--- config.mk ---
export PLATFORM = ihp-sg13g2
export DESIGN_NAME = lfsr_gen
export DESIGN_NICKNAME = d
export VERILOG_FILES = /design/src/rtl/lfsr_gen.sv
export SDC_FILE = /design/constraint.sdc
export NUM_CORES = 1
export LEC_CHECK = 0
export CAP_MARGIN = 20
export CELL_PAD_IN_SITES_DETAIL_PLACEMENT = 1
export CELL_PAD_IN_SITES_GLOBAL_PLACEMENT = 2
export CORE_MARGIN = 20
export CORE_UTILIZATION = 42
export CTS_BUF_LIST = sg13g2_buf_16
export DETAILED_ROUTE_END_ITERATION = 7
export DONT_BUFFER_PORTS = 1
export GPL_TIMING_DRIVEN = 1
export PLACE_DENSITY_LB_ADDON = 0.05
export SYNTH_ARGS = -nofsm -noshare
export SYNTH_HDL_FRONTEND = slang
export SYNTH_SLANG_ARGS = --single-unit
--- constraint.sdc ---
create_clock -name clk -period 6.2 [get_ports clk]
set_input_delay 1.86 -clock clk [delete_from_list [all_inputs] [get_ports clk]]
set_output_delay 1.86 -clock clk [all_outputs]
set_load 0.05 [all_outputs]
--- src/rtl/lfsr_gen.sv ---
// Configurable Fibonacci/Galois LFSR pattern generator with ready/valid output,
// all-zero lockup detection, and a wrap pulse when the sequence returns to its seed.
module lfsr_gen #(
   parameter int NBITS = 16,
   parameter int CNT_W = 32
) (
   input  logic             clk,
   input  logic             rst,
   input  logic [127:0]     data,
   input  logic             load,
   input  logic [NBITS-1:0] taps,
   input  logic             mode,
   input  logic             en,
   input  logic             ready,
   output logic [NBITS-1:0] q,
   output logic             valid,
   output logic             lockup,
   output logic             wrap,
   output logic [CNT_W-1:0] count
);

   if (NBITS < 2 || NBITS > 128) begin : g_bad_nbits
      $error("lfsr_gen: NBITS must be in 2..128");
   end

   typedef enum logic [1:0] {IDLE = 2'd0, RUN = 2'd1, LOCK = 2'd2} state_t;

   state_t           state, state_nxt;
   logic [NBITS-1:0] seed_r, taps_r;
   logic             mode_r;
   logic [NBITS-1:0] seed_in;
   logic [NBITS-1:0] fib_nxt, gal_nxt, q_step;
   logic             step, hit;

   assign seed_in = data[NBITS-1:0];

   // Upper seed bits are intentionally ignored.
   if (NBITS < 128) begin : g_unused_data
      logic unused_data;
      assign unused_data = ^data[127:NBITS];
   end

   assign fib_nxt = {q[NBITS-2:0], ^(q & taps_r)};
   assign gal_nxt = (q >> 1) ^ (q[0] ? taps_r : '0);
   assign q_step  = mode_r ? gal_nxt : fib_nxt;
   assign step    = (state == RUN) && en && ready;
   assign hit     = (q_step == seed_r);

   always_ff @(posedge clk) begin
      if (!rst) state <= IDLE;
      else      state <= state_nxt;
   end

   always_comb begin
      state_nxt = state;
      if (load) begin
         state_nxt = (seed_in == '0) ? LOCK : RUN;
      end else begin
         case (state)
            IDLE:    state_nxt = IDLE;
            RUN:     if (step && q_step == '0) state_nxt = LOCK;
            LOCK:    state_nxt = LOCK;
            default: state_nxt = IDLE;
         endcase
      end
   end

   always_comb begin
      valid  = (state == RUN);
      lockup = (state == LOCK);
   end

   // Load wins over a step; in IDLE/LOCK q simply holds its zero value.
   always_ff @(posedge clk) begin
      if (!rst) begin
         q      <= '0;
         seed_r <= '0;
         taps_r <= '0;
         mode_r <= 1'b0;
         count  <= '0;
         wrap   <= 1'b0;
      end else if (load) begin
         q      <= seed_in;
         seed_r <= seed_in;
         taps_r <= taps;
         mode_r <= mode;
         count  <= '0;
         wrap   <= 1'b0;
      end else if (step) begin
         q      <= q_step;
         wrap   <= hit;
         count  <= hit ? '0 : count + CNT_W'(1);
      end else begin
         wrap   <= 1'b0;
      end
   end

endmodule

--- ihp-sg13g2_excerpts/config.mk ---
# Some lines of ihp-sg13g2/config.mk
# The design's config.mk overrides what is set with ?=.
export DONT_USE_CELLS += \
sg13g2_lgcp_1 \
sg13g2_sighold \
sg13g2_slgcp_1 \
sg13g2_dfrbp_2
export IO_PLACER_V ?= Metal2
export IO_PLACER_H ?= Metal3
export CORE_MARGIN ?= 17.5
export PLACE_DENSITY ?= 0.65
export MIN_ROUTING_LAYER    ?= Metal2
export MAX_ROUTING_LAYER    ?= Metal5
--- ihp-sg13g2_excerpts/tech.lef ---
# Some lines of ihp-sg13g2/lef/sg13g2_tech.lef
LAYER Metal1
  TYPE ROUTING ;
  DIRECTION HORIZONTAL ;
  PITCH 0.42 ;
  WIDTH 0.16 ;
END Metal1
LAYER Metal2
  TYPE ROUTING ;
  DIRECTION VERTICAL ;
  PITCH 0.48 ;
  WIDTH 0.20 ;
END Metal2
LAYER Metal3
  TYPE ROUTING ;
  DIRECTION HORIZONTAL ;
  PITCH 0.42 ;
  WIDTH 0.20 ;
END Metal3
LAYER Metal4
  TYPE ROUTING ;
  DIRECTION VERTICAL ;
  PITCH 0.48 ;
  WIDTH 0.20 ;
END Metal4
LAYER Metal5
  TYPE ROUTING ;
  DIRECTION HORIZONTAL ;
  PITCH 0.42 ;
  WIDTH 0.20 ;
END Metal5
# Some lines of ihp-sg13g2/lef/sg13g2_stdcell.lef
SITE CoreSite
  CLASS CORE ;
  SIZE 0.48 BY 3.78 ;
END CoreSite
--- ihp-sg13g2_excerpts/setRC.tcl ---
# Some lines of ihp-sg13g2/setRC.tcl
# kohm/um and pF/um, for estimates until the routed wires are extracted.
set_layer_rc -layer Metal2 -resistance 2.53519E-03 -capacitance 1.69121E-04
set_layer_rc -layer Metal3 -resistance 1.54329E-03 -capacitance 1.82832E-04
set_layer_rc -layer Metal4 -resistance 6.31424E-04 -capacitance 1.66454E-04
set_layer_rc -layer Metal5 -resistance 6.84051E-04 -capacitance 8.57431E-05
set_wire_rc -signal -resistance 2.07259E-03 -capacitance 1.73072E-04
set_wire_rc -clock -resistance 2.48603E-03 -capacitance 1.44812E-04
--- ihp-sg13g2_excerpts/cells.lib ---
/* Parts of the Liberty data used for synthesis and timing (excerpt, values as in the source). It
   holds, for a selection of cell families, the type with the most instances after synthesis of run
   1. It also covers part of the worst setup path after layout of run 1. Some of that path's arcs
   have their delay table, in full. Of an arc's conditions, only those that set its delay on the
   path are kept. The other tables are samples, cut to their first index points. Other cells,
   attributes and tables are omitted. */
/* ihp-sg13g2/lib/sg13g2_stdcell_typ_1p20V_25C.lib */
library (sg13g2_stdcell_typ_1p20V_25C) {
  delay_model : table_lookup;
  capacitive_load_unit (1,pf);
  leakage_power_unit : "1pW";
  time_unit : "1ns";
  voltage_unit : "1V";
  nom_temperature : 25;
  nom_voltage : 1.2;
  operating_conditions (sg13g2_stdcell_typ_1p20V_25C) {
    process : 1;
    temperature : 25;
    voltage : 1.2;
  }
  power_lut_template (POWER_7x7ds1) {
    variable_1 : input_transition_time;
    variable_2 : total_output_net_capacitance;
  }
  lu_table_template (TIMING_DELAY_7x7ds1) {
    variable_1 : input_net_transition;
    variable_2 : total_output_net_capacitance;
  }
  power_lut_template (passive_POWER_7x1ds1) {
    variable_1 : input_transition_time;
  }
  cell (sg13g2_a21oi_1) {
    area : 9.072;
    cell_leakage_power : 114.477;
    pin (Y) {
      direction : "output";
      function : "!((A1*A2)+B1)";
    }
    pin (A1) {
      direction : "input";
      capacitance : 0.00301392;
      rise_capacitance : 0.00298592;
      fall_capacitance : 0.00304192;
    }
    pin (A2) {
      direction : "input";
      capacitance : 0.00304949;
      rise_capacitance : 0.00309582;
      fall_capacitance : 0.00300316;
    }
    pin (B1) {
      direction : "input";
      capacitance : 0.00287829;
      rise_capacitance : 0.0029488;
      fall_capacitance : 0.00280779;
    }
  }
  cell (sg13g2_and2_1) {
    area : 9.072;
    pin (X) {
      direction : "output";
      function : "(A*B)";
      timing () {
        related_pin : "B";
        timing_sense : positive_unate;
        timing_type : combinational;
        cell_rise (TIMING_DELAY_7x7ds1) {
          index_1 ("0.0186, 0.0966, 0.174, 0.3294, 0.6408, 1.263, 2.5074");
          index_2 ("0.001, 0.0234, 0.039, 0.0648, 0.108, 0.18, 0.3");
          values ( \
            "0.0708644, 0.139707, 0.183297, 0.254913, 0.374553, 0.573992, 0.906072", \
            "0.101782, 0.171414, 0.21506, 0.286705, 0.406499, 0.60576, 0.938076", \
            "0.12286, 0.19369, 0.237393, 0.309169, 0.428788, 0.628273, 0.960245", \
            "0.153264, 0.226618, 0.270243, 0.341977, 0.461873, 0.661303, 0.993491", \
            "0.194895, 0.275986, 0.319144, 0.390797, 0.510158, 0.709518, 1.04161", \
            "0.249501, 0.343695, 0.388548, 0.460117, 0.57928, 0.778562, 1.11102", \
            "0.321032, 0.436225, 0.485923, 0.559083, 0.679413, 0.879465, 1.2122" \
          );
        }
      }
    }
    pin (A) {
      direction : "input";
      capacitance : 0.00254256;
      rise_capacitance : 0.00254437;
      fall_capacitance : 0.00254074;
    }
    pin (B) {
      direction : "input";
      capacitance : 0.00253612;
      rise_capacitance : 0.0025895;
      fall_capacitance : 0.00248274;
    }
  }
  cell (sg13g2_dfrbpq_1) {
    area : 48.9888;
    cell_leakage_power : 510.516;
    pin (Q) {
      direction : "output";
      function : "IQ";
    }
    pin (CLK) {
      direction : "input";
      capacitance : 0.00276968;
      rise_capacitance : 0.00296935;
      fall_capacitance : 0.00253673;
      internal_power () {
        rise_power (passive_POWER_7x1ds1) {
          index_1 ("0.0186, 0.0966, 0.174");
          values ( \
            "0.0110468, 0.0106605, 0.0106869" \
          );
        }
      }
    }
    pin (D) {
      direction : "input";
      capacitance : 0.00141962;
      rise_capacitance : 0.00140953;
      fall_capacitance : 0.00142972;
    }
    pin (RESET_B) {
      direction : "input";
      capacitance : 0.00508666;
      rise_capacitance : 0.00509659;
      fall_capacitance : 0.00507838;
    }
    ff (IQ,IQN) {
      clear : "RESET_B'";
      clocked_on : "CLK";
      next_state : "D";
    }
  }
  cell (sg13g2_nand2_1) {
    area : 7.2576;
    cell_leakage_power : 81.2456;
    pin (Y) {
      direction : "output";
      function : "!(A*B)";
    }
    pin (A) {
      direction : "input";
      capacitance : 0.00288593;
      rise_capacitance : 0.00292764;
      fall_capacitance : 0.00284422;
    }
    pin (B) {
      direction : "input";
      capacitance : 0.00297812;
      rise_capacitance : 0.00309603;
      fall_capacitance : 0.0028602;
    }
  }
  cell (sg13g2_nand4_1) {
    area : 10.8864;
    pin (Y) {
      direction : "output";
      function : "!(A*B*C*D)";
      timing () {
        related_pin : "D";
        timing_sense : negative_unate;
        timing_type : combinational;
        cell_fall (TIMING_DELAY_7x7ds1) {
          index_1 ("0.0186, 0.0966, 0.174, 0.3294, 0.6408, 1.263, 2.5074");
          index_2 ("0.001, 0.0234, 0.039, 0.0648, 0.108, 0.18, 0.3");
          values ( \
            "0.0829563, 0.26089, 0.383439, 0.585524, 0.924268, 1.4886, 2.429", \
            "0.108794, 0.289985, 0.412895, 0.615797, 0.954387, 1.51909, 2.45905", \
            "0.1265, 0.313436, 0.436884, 0.639755, 0.978807, 1.54337, 2.48389", \
            "0.15249, 0.354015, 0.480567, 0.684932, 1.02435, 1.58912, 2.53059", \
            "0.187634, 0.422377, 0.557601, 0.77073, 1.11463, 1.68012, 2.62139", \
            "0.228723, 0.531543, 0.685669, 0.918641, 1.28188, 1.86062, 2.80524", \
            "0.284925, 0.693449, 0.885356, 1.15815, 1.56272, 2.18255, 3.1595" \
          );
        }
      }
    }
    pin (A) {
      direction : "input";
      capacitance : 0.00287103;
      rise_capacitance : 0.00290247;
      fall_capacitance : 0.00283958;
    }
    pin (B) {
      direction : "input";
      capacitance : 0.00301034;
      rise_capacitance : 0.00310698;
      fall_capacitance : 0.00291369;
    }
    pin (C) {
      direction : "input";
      capacitance : 0.00302907;
      rise_capacitance : 0.00313842;
      fall_capacitance : 0.00291972;
    }
    pin (D) {
      direction : "input";
      capacitance : 0.00299934;
      rise_capacitance : 0.00312127;
      fall_capacitance : 0.00287742;
    }
  }
  cell (sg13g2_xor2_1) {
    area : 14.5152;
    cell_leakage_power : 184.817;
    pin (X) {
      direction : "output";
      function : "(A^B)";
      timing () {
        related_pin : "B";
        timing_sense : positive_unate;
        timing_type : combinational;
        when : "!A";
        cell_fall (TIMING_DELAY_7x7ds1) {
          index_1 ("0.0186, 0.0966, 0.174, 0.3294, 0.6408, 1.263, 2.5074");
          index_2 ("0.001, 0.0234, 0.039, 0.0648, 0.108, 0.18, 0.3");
          values ( \
            "0.0809645, 0.141876, 0.177067, 0.234528, 0.330408, 0.490294, 0.756544", \
            "0.112178, 0.174534, 0.210026, 0.267472, 0.363279, 0.522967, 0.78912", \
            "0.133433, 0.197358, 0.233275, 0.290774, 0.386687, 0.546587, 0.812502", \
            "0.163567, 0.230612, 0.266597, 0.324382, 0.420676, 0.5805, 0.846538", \
            "0.203263, 0.277128, 0.313833, 0.37142, 0.467291, 0.6271, 0.893498", \
            "0.253888, 0.337879, 0.376417, 0.43392, 0.530161, 0.689753, 0.955462", \
            "0.313236, 0.417072, 0.460775, 0.52154, 0.618794, 0.779204, 1.04564" \
          );
        }
      }
      internal_power () {
        related_pin : "B";
        rise_power (POWER_7x7ds1) {
          index_1 ("0.0186, 0.0966");
          index_2 ("0.001, 0.0234");
          values ( \
            "0.00742155, 0.00698425", \
            "0.00669373, 0.00663575" \
          );
        }
      }
    }
    pin (A) {
      direction : "input";
      capacitance : 0.00574527;
      rise_capacitance : 0.00581365;
      fall_capacitance : 0.00567688;
    }
    pin (B) {
      direction : "input";
      capacitance : 0.00513561;
      rise_capacitance : 0.00521677;
      fall_capacitance : 0.00505445;
    }
  }
}
-- The excerpt's cells in the synthesized netlist of run 1
- cells by type (cell type ; number ; area (um^2)):
    nand2_1 ; 89 ; 645.9
    dfrbpq_1 ; 84 ; 4115.1
    a21oi_1 ; 62 ; 562.5
    xor2_1 ; 45 ; 653.2
    nand4_1 ; 10 ; 108.9
    and2_1 ; 6 ; 54.4
    types not in the excerpt (23) ; 227 ; 2311.5
    total ; 523 ; 8451.5

-- Slew, load and delay along the final worst setup path of run 1
With extracted wires. A load is pins plus wire; the timer also models wire resistance, so a delay can differ from the table's value at that load.
- kind: input to register
- arrival at the input port: 1.8600 ns
- arc by arc (cell type ; arc ; edges ; input wire delay (ns) ; input slew (ns) ; fanout ; output load (pF) ; cell delay (ns) ; arrival at the output (ns)):
    and2_1 ; B->X ; rise->rise ; 0.0000 ; 0.0001 ; 3 ; 0.0132 ; 0.1009 ; 1.9609
    and4_2 ; C->X ; rise->rise ; 0.0001 ; 0.0641 ; 3 ; 0.0143 ; 0.2098 ; 2.1708
    nand4_1 ; D->Y ; rise->fall ; 0.0002 ; 0.0678 ; 3 ; 0.0189 ; 0.2427 ; 2.4136
    nor4_2 ; C->Y ; fall->rise ; 0.0003 ; 0.2685 ; 3 ; 0.0260 ; 0.3096 ; 2.7236
    nand4_1 ; D->Y ; rise->fall ; 0.0008 ; 0.2847 ; 2 ; 0.0118 ; 0.2397 ; 2.9641
    nor2_2 ; B->Y ; fall->rise ; 0.0001 ; 0.1979 ; 8 ; 0.0409 ; 0.2263 ; 3.1904
    nand4_1 ; D->Y ; rise->fall ; 0.0007 ; 0.2000 ; 1 ; 0.0098 ; 0.2051 ; 3.3962
    xor2_1 ; B->X ; fall->fall ; 0.0002 ; 0.1787 ; 1 ; 0.0066 ; 0.1503 ; 3.5466
    nor3_2 ; C->Y ; fall->rise ; 0.0001 ; 0.0840 ; 1 ; 0.0031 ; 0.0755 ; 3.6222
- data arrival time: 3.6222 ns
- required time: 6.2839 ns
- slack: 2.6617 ns

==> summary.txt, run 1 <==
Floorplan
  – Core footprint: 0.0193 mm^2
  – Initial Utilization: 43.9%
  – Die span in x: 182 um
  – Die height: 182 um
  – Tapcells: 0
  – Io pins: 201
  – FP Rows: 36
  – Die Area: 0.0331 mm^2

Place
  – PortBufs: 0
  – GP Congestion: 0.535
  – DP HPWL: 13900 um

Critical path
  – Slowest stage cell, crit path: nor4_2
  – Crit Path Max Fanout: 8
  – Worst setup path class: in -> reg
  – Critical path buffers and inverters: 0
  – Reg2Reg Depth: 14
  – CP Data Arrival Time: 3620 ps
  – Delay-heaviest family, CP: simple AND/OR/NAND/NOR gates
  – CP Depth: 9
  – WP data required: 6280 ps
  – Most frequent CP cell: nand4_1
  – Crit-path max cell delay: 310 ps
  – Crit end category: flip-flop
  – Crit path cell chain: and2_1 > and4_2 > nand4_1 > nor4_2 > nand4_1 > nor2_2 > nand4_1 > xor2_1 > nor3_2
  – CP Launch Type: primary input

Yosys
  – Mean area per synthesized cell: 16.2 um^2
  – Gate Count Post-Synth: 523
  – Flops & latches, synth: 84
  – Register area share after synthesis: 48.7%
  – Yosys Warn Count: 1
  – Synthesized cell area: 0.00845 mm^2
  – Synth unique cells: 29

STA
  – Number of setup violations in the final report: 0
  – Worst slew margin: 81.2%
  – Worst slew pin tran: 471 ps
  – Setup Skew: 4.75 ps
  – Period utilization: 57.1%
  – Final hold vios: 0
  – Slew Limit Fails: 0
  – RSZ-0062 raised after global routing: no
  – Tmin final: 3540 ps
  – Fmax: 283 MHz
  – Setup TNS: 0 ps
  – Max-fanout violation count: 1

Detailed routing
  – Vias/cell: 5.73
  – Metal2 WL: 10400 um
  – DR DRC count: 0
  – WL final: 17900 um
  – Top routing layer in use: Metal4
  – Wire per inst: 28.5 um
  – Routed Antenna Nets: 0
  – Number of DRC markers in iteration 0: 142
  – Vias: 3590
  – DR WL Metal4: 84 um
  – Metal3 WL: 7400 um
  – TritonRoute pass-1 iters: 4

Layout
  – Fraction of layout cells with a size suffix above 1: 4.15%
  – N_diodes: 0
  – Net count, final: 767
  – Final core occ: 51.0%
  – Filler cells: 1303
  – Area Growth Syn to Fin: 16.3%

Clock tree
  – Total CTS buffers: 17
  – Reg clk slew, reported paths: 20 ps
  – CTS tree: built
  – Worst-skew pair later-pin latency: 210 ps
  – Total setup buffers inserted after CTS: 0
  – CTS root buf: buf_16
  – Hold_buf cts: 0
  – Clock Path Buffers: 2
  – CTS resizes: 0
  – Sink count of the clock tree: 84
  – H-tree Lvls: 4

GRT
  – Initial antenna violation count: 0
  – First-pass GRT wire length: 27500 um
  – Global-route usage over all layers: 7.39%
  – Grt ovf: 0
  – Largest net degree at the start of global routing: 87
  – Vias in the first global route: 3884

Pwr
  – Leak: 577 nW
  – Net Sw Power: 0.247 mW
  – Sw frac: 17.2%
  – Power share of the clock group: 40.6%
  – PD cells: 146 mW/mm^2
  – Total power draw: 1.43 mW
  – Int Pwr: 1.19 mW
  – Peak VDD IR: 2.20 mV
  – Combinational Power Share: 5.2%
  – Sequential power share: 54.2%

Min path
  – Hold Path Depth: 2
  – Hold Path Class: reg -> reg

Run
  – Max Cap Viol: 0

Status
  – Violated checks: fanout limit
  – Status: finished with violations
[power groups by stage]
stage / Sequential (mW) / Clock, mW / Combinational, mW
2_1_floorplan: 0.777 / 0 / 0.0624
3_3_place_gp: 0.783 / 0 / 0.0720
3_5_place_dp: 0.784 / 0 / 0.0731
4_1_cts: 0.778 / 0.592 / 0.0736
5_1_grt: 0.779 / 0.609 / 0.0836
6_report: 0.777 / 0.582 / 0.0744
[worst paths after layout]
check	to	slack, ps	from
setup reg to reg	count[23]$_SDFFE_PP0P_	3490	q[0]$_SDFFE_PN0P_
hold reg to reg	seed_r[15]$_SDFFE_PN0P_	310	seed_r[15]$_SDFFE_PN0P_
setup / recovery	count[27]$_SDFFE_PP0P_	2660	en
hold / removal	seed_r[15]$_SDFFE_PN0P_	310	seed_r[15]$_SDFFE_PN0P_
[metal layers]
layer   up-vias  GRT usage, %
Metal4        0             0
Metal2     1633          19.6
Metal1     1931             -
Metal5        -             0
Metal3       26          11.0
[Yosys cell counts]
cell | n | area share (%)
inv_1 | 5 | 0.32
buf_1 | 31 | 2.7
or4_1 | 1 | 0.17
and4_1 | 3 | 0.52
nor2b_2 | 1 | 0.15
xor2_1 | 45 | 7.7
a21o_1 | 1 | 0.15
nand3_1 | 11 | 1.2
dfrbpq_1 | 84 | 49
mux2_2 | 1 | 0.24
and4_2 | 2 | 0.39
nor2b_1 | 4 | 0.43
nand2b_1 | 51 | 5.5
buf_2 | 2 | 0.21
nor2_2 | 1 | 0.13
nand4_1 | 10 | 1.3
a21oi_1 | 62 | 6.7
nor4_1 | 9 | 1.2
xnor2_1 | 31 | 5.3
nor2_1 | 13 | 1.1
nor3_2 | 3 | 0.58
nand2_1 | 89 | 7.6
nor4_2 | 1 | 0.26
o21ai_1 | 15 | 1.6
tiehi | 1 | 0.086
nor3_1 | 31 | 3.3
and2_1 | 6 | 0.64
mux2_1 | 8 | 1.7
and3_1 | 1 | 0.15
[layout by cell type (no fill, tap or decap)]
master | netlist | routed
nand2_1 | 89 | 89
dfrbpq_1 | 84 | 84
tiehi | 1 | 84
a21oi_1 | 62 | 62
nand2b_1 | 51 | 51
xor2_1 | 45 | 45
xnor2_1 | 31 | 31
nor3_1 | 31 | 31
buf_1 | 31 | 25
inv_1 | 5 | 17
buf_16 | 0 | 17
o21ai_1 | 15 | 15
nor2_1 | 13 | 13
nand3_1 | 11 | 11
nand4_1 | 10 | 10
nor4_1 | 9 | 9
mux2_1 | 8 | 8
and2_1 | 6 | 6
nor2b_1 | 4 | 4
nor3_2 | 3 | 3
and4_1 | 3 | 3
and4_2 | 2 | 2
nor2b_2 | 1 | 1
a21o_1 | 1 | 1
mux2_2 | 1 | 1
or4_1 | 1 | 1
and3_1 | 1 | 1
nor4_2 | 1 | 1
nor2_2 | 1 | 1
[flip-flops by register name, indices dropped and copies added, names as in the netlist]
name and count:
mode_r 1, count 32, seed_r 16, taps_r 16, state 2, wrap 1, q 16
[through the flow]
step | instance area, um^2 | hold WS, ps | instances | worst slack (ps)
2_1_floorplan | 9050 | 284 | 606 | 2800
3_3_place_gp | 8990 | 299 | 598 | 2510
3_5_place_dp | 8990 | 307 | 598 | 2440
4_1_cts | 9830 | 315 | 627 | 2680
5_1_grt | 9830 | 332 | 627 | 2580
6_report | 9830 | 314 | 627 | 2660
[kinds of logic (layout without fill, tap and decap cells)]
kind of cell,after synthesis,after routing,share of synthesized area (%)
AOI/OAI and AO/OA,78,78,8.42
xor gates and xnor gates,76,76,13.1
buffers and inverters,38,59,3.20
DFF,84,84,48.7
muxes,9,9,1.95
other,1,84,0.0859
and+or+nand+nor,237,237,24.6
[layout make-up]
class,count,area [um^2],area share (%)
repair buffers,25,181,1.85
multi-input cells,400,4060,41.3
tie cells,84,610,6.20
clock inverters,12,65.3,0.665
clock buffers,17,771,7.85
flip-flops and latches,84,4120,41.9
inverters,5,27.2,0.277
[tightest hold or removal path, cell delays in order, from the launching register on]
cell and delay (ps):
dfrbpq_1 180, nand2b_1 40, a21oi_1 50
Note: power is estimated with default switching activity, not from simulation.
==> run 2, diff against run 1 <==
Settings changed: CORE_UTILIZATION 42 to 35.
Clock period 6.2 ns to 2.85 ns, I/O delays scaled along.
==> summary.txt, run 2 (synthesized netlist as in run 1, its figures left out) <==
Status
  – Status: finished with violations (unchanged)
  – Violated checks: fanout limit (unchanged)

Place
  – GP Congestion: 0.549 (was 0.535)
  – DP HPWL: 14400 um (was 13900 um)
  – Placement Setup Slack: 204 ps (was 2440 ps)
  – PortBufs: 0 (unchanged)
  – # placed instances: 604 (was 598)

Detailed routing
  – Metal3 WL: 7690 um (was 7400 um)
  – DR DRC count: 0 (unchanged)
  – Metal2 WL: 10400 um (about the same)
  – TritonRoute pass-1 iters: 4 (unchanged)
  – Routed Antenna Nets: 0 (unchanged)
  – Vias/cell: 5.56 (was 5.73)
  – WL final: 18300 um (was 17900 um)
  – DR WL Metal4: 236 um (was 84 um)
  – Number of DRC markers in iteration 0: 122 (was 142)
  – Vias: 3521 (was 3590)
  – Wire per inst: 28.9 um (was 28.5 um)

Min path
  – Hold Path Class: reg -> reg (unchanged)

Clock tree
  – CTS root buf: buf_16 (unchanged)
  – Worst-skew pair later-pin latency: 220 ps (was 210 ps)
  – Total setup buffers inserted after CTS: 0 (unchanged)
  – CTS tree: built (unchanged)
  – H-tree Lvls: 4 (unchanged)
  – Hold_buf cts: 0 (unchanged)
  – Reg clk slew, reported paths: 20 ps (about the same)
  – CTS resizes: 0 (unchanged)
  – Clock Path Buffers: 2 (unchanged)
  – Total CTS buffers: 17 (unchanged)
  – Sink count of the clock tree: 84 (unchanged)

Pwr
  – Leak: 835 nW (was 577 nW)
  – Sequential power share: 54.0% (was 54.2%)
  – Int Pwr: 2.58 mW (was 1.19 mW)
  – Peak VDD IR: 3.75 mV (was 2.20 mV)
  – Net Sw Power: 0.543 mW (was 0.247 mW)
  – Power share of the clock group: 40.7% (was 40.6%)
  – Sw frac: 17.4% (was 17.2%)
  – PD cells: 316 mW/mm^2 (was 146 mW/mm^2)
  – Combinational Power Share: 5.3% (was 5.2%)

Layout
  – Final non-filler cell total: 633 (was 627)
  – Largest register by flop count: count (unchanged)
  – Fraction of layout cells with a size suffix above 1: 4.27% (was 4.15%)
  – N_diodes: 0 (unchanged)
  – Net count, final: 773 (was 767)
  – Filler cells: 1646 (was 1303)
  – Commonest non-fill, non-tap cell in the layout: nand2_1 (unchanged)
  – Area Growth Syn to Fin: 16.8% (was 16.3%)
  – Max reg flops: 32 (unchanged)
  – Most frequent cells in the layout: 89 x nand2_1, 84 x dfrbpq_1, 84 x tiehi (unchanged)

Critical path
  – CP Data Arrival Time: 2490 ps (was 3620 ps)
  – Crit Path Max Fanout: 8 (unchanged)
  – Crit end category: flip-flop (unchanged)
  – WP data required: 2940 ps (was 6280 ps)
  – Worst setup path class: in -> reg (unchanged)
  – CP Launch Type: primary input (unchanged)

STA
  – RSZ-0062 raised after global routing: no (unchanged)
  – Setup Skew: 6.06 ps (was 4.75 ps)
  – Worst slew pin tran: 497 ps (was 471 ps)
  – Final hold vios: 0 (unchanged)
  – Slack of the critical path: 455 ps (was 2660 ps)
  – Fmax: 417 MHz
  – Worst slew margin: 80.2% (was 81.2%)
  – Slew Limit Fails: 0 (unchanged)
  – Period utilization: 84.0%
  – Max-fanout violation count: 1 (unchanged)
  – Setup TNS: 0 ps (unchanged)
  – Number of setup violations in the final report: 0 (unchanged)
  – Tmin final: 2400 ps

Floorplan
  – FP Rows: 40 (was 36)
  – Die height: 195 um (was 182 um)
  – Io pins: 201 (unchanged)
  – Die span in x: 195 um (was 182 um)
  – Core footprint: 0.0234 mm^2 (was 0.0193 mm^2)
  – Tapcells: 0 (unchanged)
  – Initial Utilization: 36.1% (was 43.9%)
  – Die Area: 0.0382 mm^2 (was 0.0331 mm^2)

GRT
  – Initial antenna violation count: 0 (unchanged)
  – First-pass GRT wire length: 28300 um (was 27500 um)
  – Global-route usage over all layers: 6.67% (was 7.39%)
  – Vias in the first global route: 3916 (was 3884)
  – Grt ovf: 0 (unchanged)
  – Largest net degree at the start of global routing: 87 (unchanged)

Run
  – Max Cap Viol: 0 (unchanged)
-- run 2: through the flow --
step	instance area, um^2	total power [mW]	hold slack [ps]	util [%]
final	9870	3.12	312	42.1
after global routing	9870	3.23	328	42.1
after CTS	9870	3.16	313	42.1
after detailed placement	9040	1.87	305	38.6
after global placement	9040	1.87	303	38.6
after floorplan	9050	1.83	284	-
-- run 2: worst paths after layout --
path	start	end	slack [ps]	cells past startpoint
worst min register to register	seed_r[13]$_SDFFE_PN0P_	seed_r[13]$_SDFFE_PN0P_	310	2
worst max register to register	state[0]$_SDFFE_PN0P_	count[27]$_SDFFE_PP0P_	640	9
worst max-delay path	en	count[27]$_SDFFE_PP0P_	450	9
worst min-delay path	seed_r[13]$_SDFFE_PN0P_	seed_r[13]$_SDFFE_PN0P_	310	2
-- run 2: power groups by stage --
| stage | sequential [mW] | clock, mW | combinational [mW] |
|---|---|---|---|
| after detailed placement | 1.70 | 0 | 0.166 |
| after global routing | 1.69 | 1.35 | 0.188 |
| after global placement | 1.70 | 0 | 0.165 |
| after floorplan | 1.69 | 0 | 0.136 |
| after CTS | 1.69 | 1.30 | 0.167 |
| final | 1.69 | 1.27 | 0.165 |
-- run 2: cell type report --
type	count	area (um^2)	share of cell area (%)
clock buffers	17	771	7.81
tie cells	84	610	6.17
repair buffers	31	227	2.30
multi-input cells	400	4060	41.1
clock inverters	12	65.3	0.662
flip-flops and latches	84	4120	41.7
inverters	5	27.2	0.276
-- run 2: metal layers --
metal / GRT usage (%) / share of wire [%]
Metal2: 17.4 / 57
Metal3: 10.1 / 42
Metal4: 0 / 1.3
Metal5: 0 / 0
-- run 2: critical path, stage by stage --
cell	delay (ps)
and2_1	100
and4_2	210
nand4_1	180
nor4_2	270
nand4_1	250
nor2_2	230
nand4_1	170
xor2_1	140
nor3_2	80
==> run 3, diff against run 2 <==
Clock period 2.85 ns to 2.1 ns, I/O delays scaled along.
==> summary.txt, run 3 (synthesized netlist as in run 1, its figures left out) <==
Min path
  – Hold path startpoint: seed_r[3]$_SDFFE_PN0P_ (was seed_r[13]$_SDFFE_PN0P_)
  – Hold Path Class: reg -> reg (unchanged)

Layout
  – N_diodes: 0 (unchanged)
  – Max reg flops: 32 (unchanged)
  – Largest register by flop count: count (unchanged)
  – Area Growth Syn to Fin: 22.9% (was 16.8%)
  – Fraction of layout cells with a size suffix above 1: 6.27% (was 4.27%)
  – Final core occ: 44.3% (was 42.1%)
  – Most frequent cells in the layout: 89 x nand2_1, 84 x dfrbpq_1, 84 x tiehi (unchanged)
  – Net count, final: 826 (was 773)
  – Commonest non-fill, non-tap cell in the layout: nand2_1 (unchanged)
  – Filler cells: 1621 (was 1646)
  – Final non-filler cell total: 686 (was 633)
  – Final instance area: 0.0104 mm^2 (was 0.00987 mm^2)

Pwr
  – PD cells: 411 mW/mm^2 (was 316 mW/mm^2)
  – Leak: 808 nW (was 835 nW)
  – Total power draw: 4.27 mW (was 3.12 mW)
  – Peak VDD IR: 3.33 mV (was 3.75 mV)

Floorplan
  – FP Rows: 40 (unchanged)
  – Die span in x: 195 um (unchanged)
  – Initial Utilization: 36.1% (unchanged)
  – Die height: 195 um (unchanged)
  – Tapcells: 0 (unchanged)
  – Io pins: 201 (unchanged)
  – Die Area: 0.0382 mm^2 (unchanged)
  – Core footprint: 0.0234 mm^2 (unchanged)

Clock tree
  – Reg clk slew, reported paths: 20 ps (about the same)
  – CTS root buf: buf_16 (unchanged)
  – Worst-skew pair later-pin latency: 220 ps (about the same)
  – CTS tree: built (unchanged)
  – Total CTS buffers: 17 (unchanged)
  – H-tree Lvls: 4 (unchanged)
  – Clock Path Buffers: 2 (unchanged)
  – Sink count of the clock tree: 84 (unchanged)

Critical path
  – CP Data Arrival Time: 2100 ps (was 2490 ps)
  – WP data required: 2190 ps (was 2940 ps)
  – Slowest stage cell, crit path: nor4_2 (unchanged)
  – Worst R2R Start: q[0]$_SDFFE_PN0P_ (was state[0]$_SDFFE_PN0P_)
  – CP Launch Type: primary input (unchanged)
  – Crit end category: flip-flop (unchanged)
  – Crit Path Max Fanout: 7 (was 8)
  – Worst setup path class: in -> reg (unchanged)
  – Start point of the critical path: en (unchanged)
  – Crit path cell chain: and2_1 > and4_2 > nand4_1 > nor4_2 > nand4_1 > nor2_2 > buf_8 > nand4_1 > xor2_1 > nor3_2 (was and2_1 > and4_2 > nand4_1 > nor4_2 > nand4_1 > nor2_2 > nand4_1 > xor2_1 > nor3_2)
  – Delay-heaviest family, CP: simple AND/OR/NAND/NOR gates (unchanged)
  – Crit-path max cell delay: 230 ps (was 270 ps)
  – Most frequent CP cell: nand4_1 (unchanged)
  – Critical path buffers and inverters: 1 (was 0)

Detailed routing
  – WL final: 19100 um (was 18300 um)
  – DR DRC count: 0 (unchanged)
  – Vias: 3740 (was 3521)
  – Vias/cell: 5.45 (was 5.56)
  – Number of DRC markers in iteration 0: 131 (was 122)
  – Wire per inst: 27.9 um (was 28.9 um)
  – TritonRoute pass-1 iters: 4 (unchanged)
  – Routed Antenna Nets: 0 (unchanged)

Run
  – Max Cap Viol: 0 (unchanged)

GRT
  – First-pass GRT wire length: 29400 um (was 28300 um)
  – Initial antenna violation count: 0 (unchanged)
  – Grt ovf: 0 (unchanged)
  – Global-route usage over all layers: 6.90% (was 6.67%)
  – Vias in the first global route: 4049 (was 3916)
  – Largest net degree at the start of global routing: 87 (unchanged)

Place
  – PortBufs: 0 (unchanged)
  – GP Congestion: 0.547 (was 0.549)
  – Area post-placement: 0.00943 mm^2 (was 0.00904 mm^2)
  – DP HPWL: 15000 um (was 14400 um)
  – # placed instances: 648 (was 604)

STA
  – Final hold vios: 0 (unchanged)
  – Period utilization: 95.5%
  – Setup Skew: 3.10 ps (was 6.06 ps)
  – Tmin final: 2000 ps
  – Number of setup violations in the final report: 0 (unchanged)
  – Fmax: 499 MHz
  – Max-fanout violation count: 1 (unchanged)
  – Worst slew pin tran: 479 ps (was 497 ps)
  – Slew Limit Fails: 0 (unchanged)
  – Worst slew margin: 80.9% (was 80.2%)

Status
  – Status: finished with violations (unchanged)
  – Violated checks: fanout limit (unchanged)
-- run 3: metrics by stage --
step / setup WS (ps) / hold WS, ps / setup TNS, ps
after global routing: -9.15 / 326 / -9.15
after CTS: 9.24 / 316 / 0
after floorplan: -41.6 / 284 / -92.9
after global placement: -156 / 303 / -769
after detailed placement: -196 / 306 / -1090
final: 95.3 / 311 / 0
-- run 3: path summary, 6_finish.rpt --
kind / end / slack [ps] / cells past startpoint
setup / recovery: count[27]$_SDFFE_PP0P_ / 100 / 10
hold / removal: seed_r[3]$_SDFFE_PN0P_ / 310 / 2
setup reg to reg: count[11]$_SDFFE_PP0P_ / 250 / 12
hold reg to reg: seed_r[3]$_SDFFE_PN0P_ / 310 / 2
-- run 3: final cells by class --
cell class / count / area, um^2 / area share (%)
Clock inverter: 12 / 65.3 / 0.629
Tie cell: 84 / 610 / 5.87
Clock buffer: 17 / 771 / 7.42
Multi-Input combinational cell: 400 / 4090 / 39.4
Inverter: 5 / 27.2 / 0.262
Sequential cell: 84 / 4120 / 39.6
Timing Repair Buffer: 84 / 706 / 6.80
-- run 3: repair_timing --
item / 4_1_cts / 5_1_grt
endpoints found under the hold margin: 0 / 0
setup endpoints to repair: 0 / 30
hold buffers: 0 / 0
setup buffers: 0 / 9
resized for setup: 0 / 6
-- run 3: per-layer routing --
layer | track usage (%) | wire length, um
Metal5 | 0 | 0
Metal4 | 0 | 105
Metal3 | 10.2 | 7830
Metal2 | 18.3 | 11200
-- run 3: tightest hold or removal path, delay by kind of cell (launching register included) --
| family | cells | cell delay [ps] |
|---|---|---|
| AOI/OAI and AO/OA | 1 | 50 |
| and+or+nand+nor | 1 | 40 |
| DFF | 1 | 180 |
-- run 3: where the power goes --
part	internal, mW	switching [mW]
logic	0.107	0.170
registers	2.23	0.0340
clock network	1.18	0.549
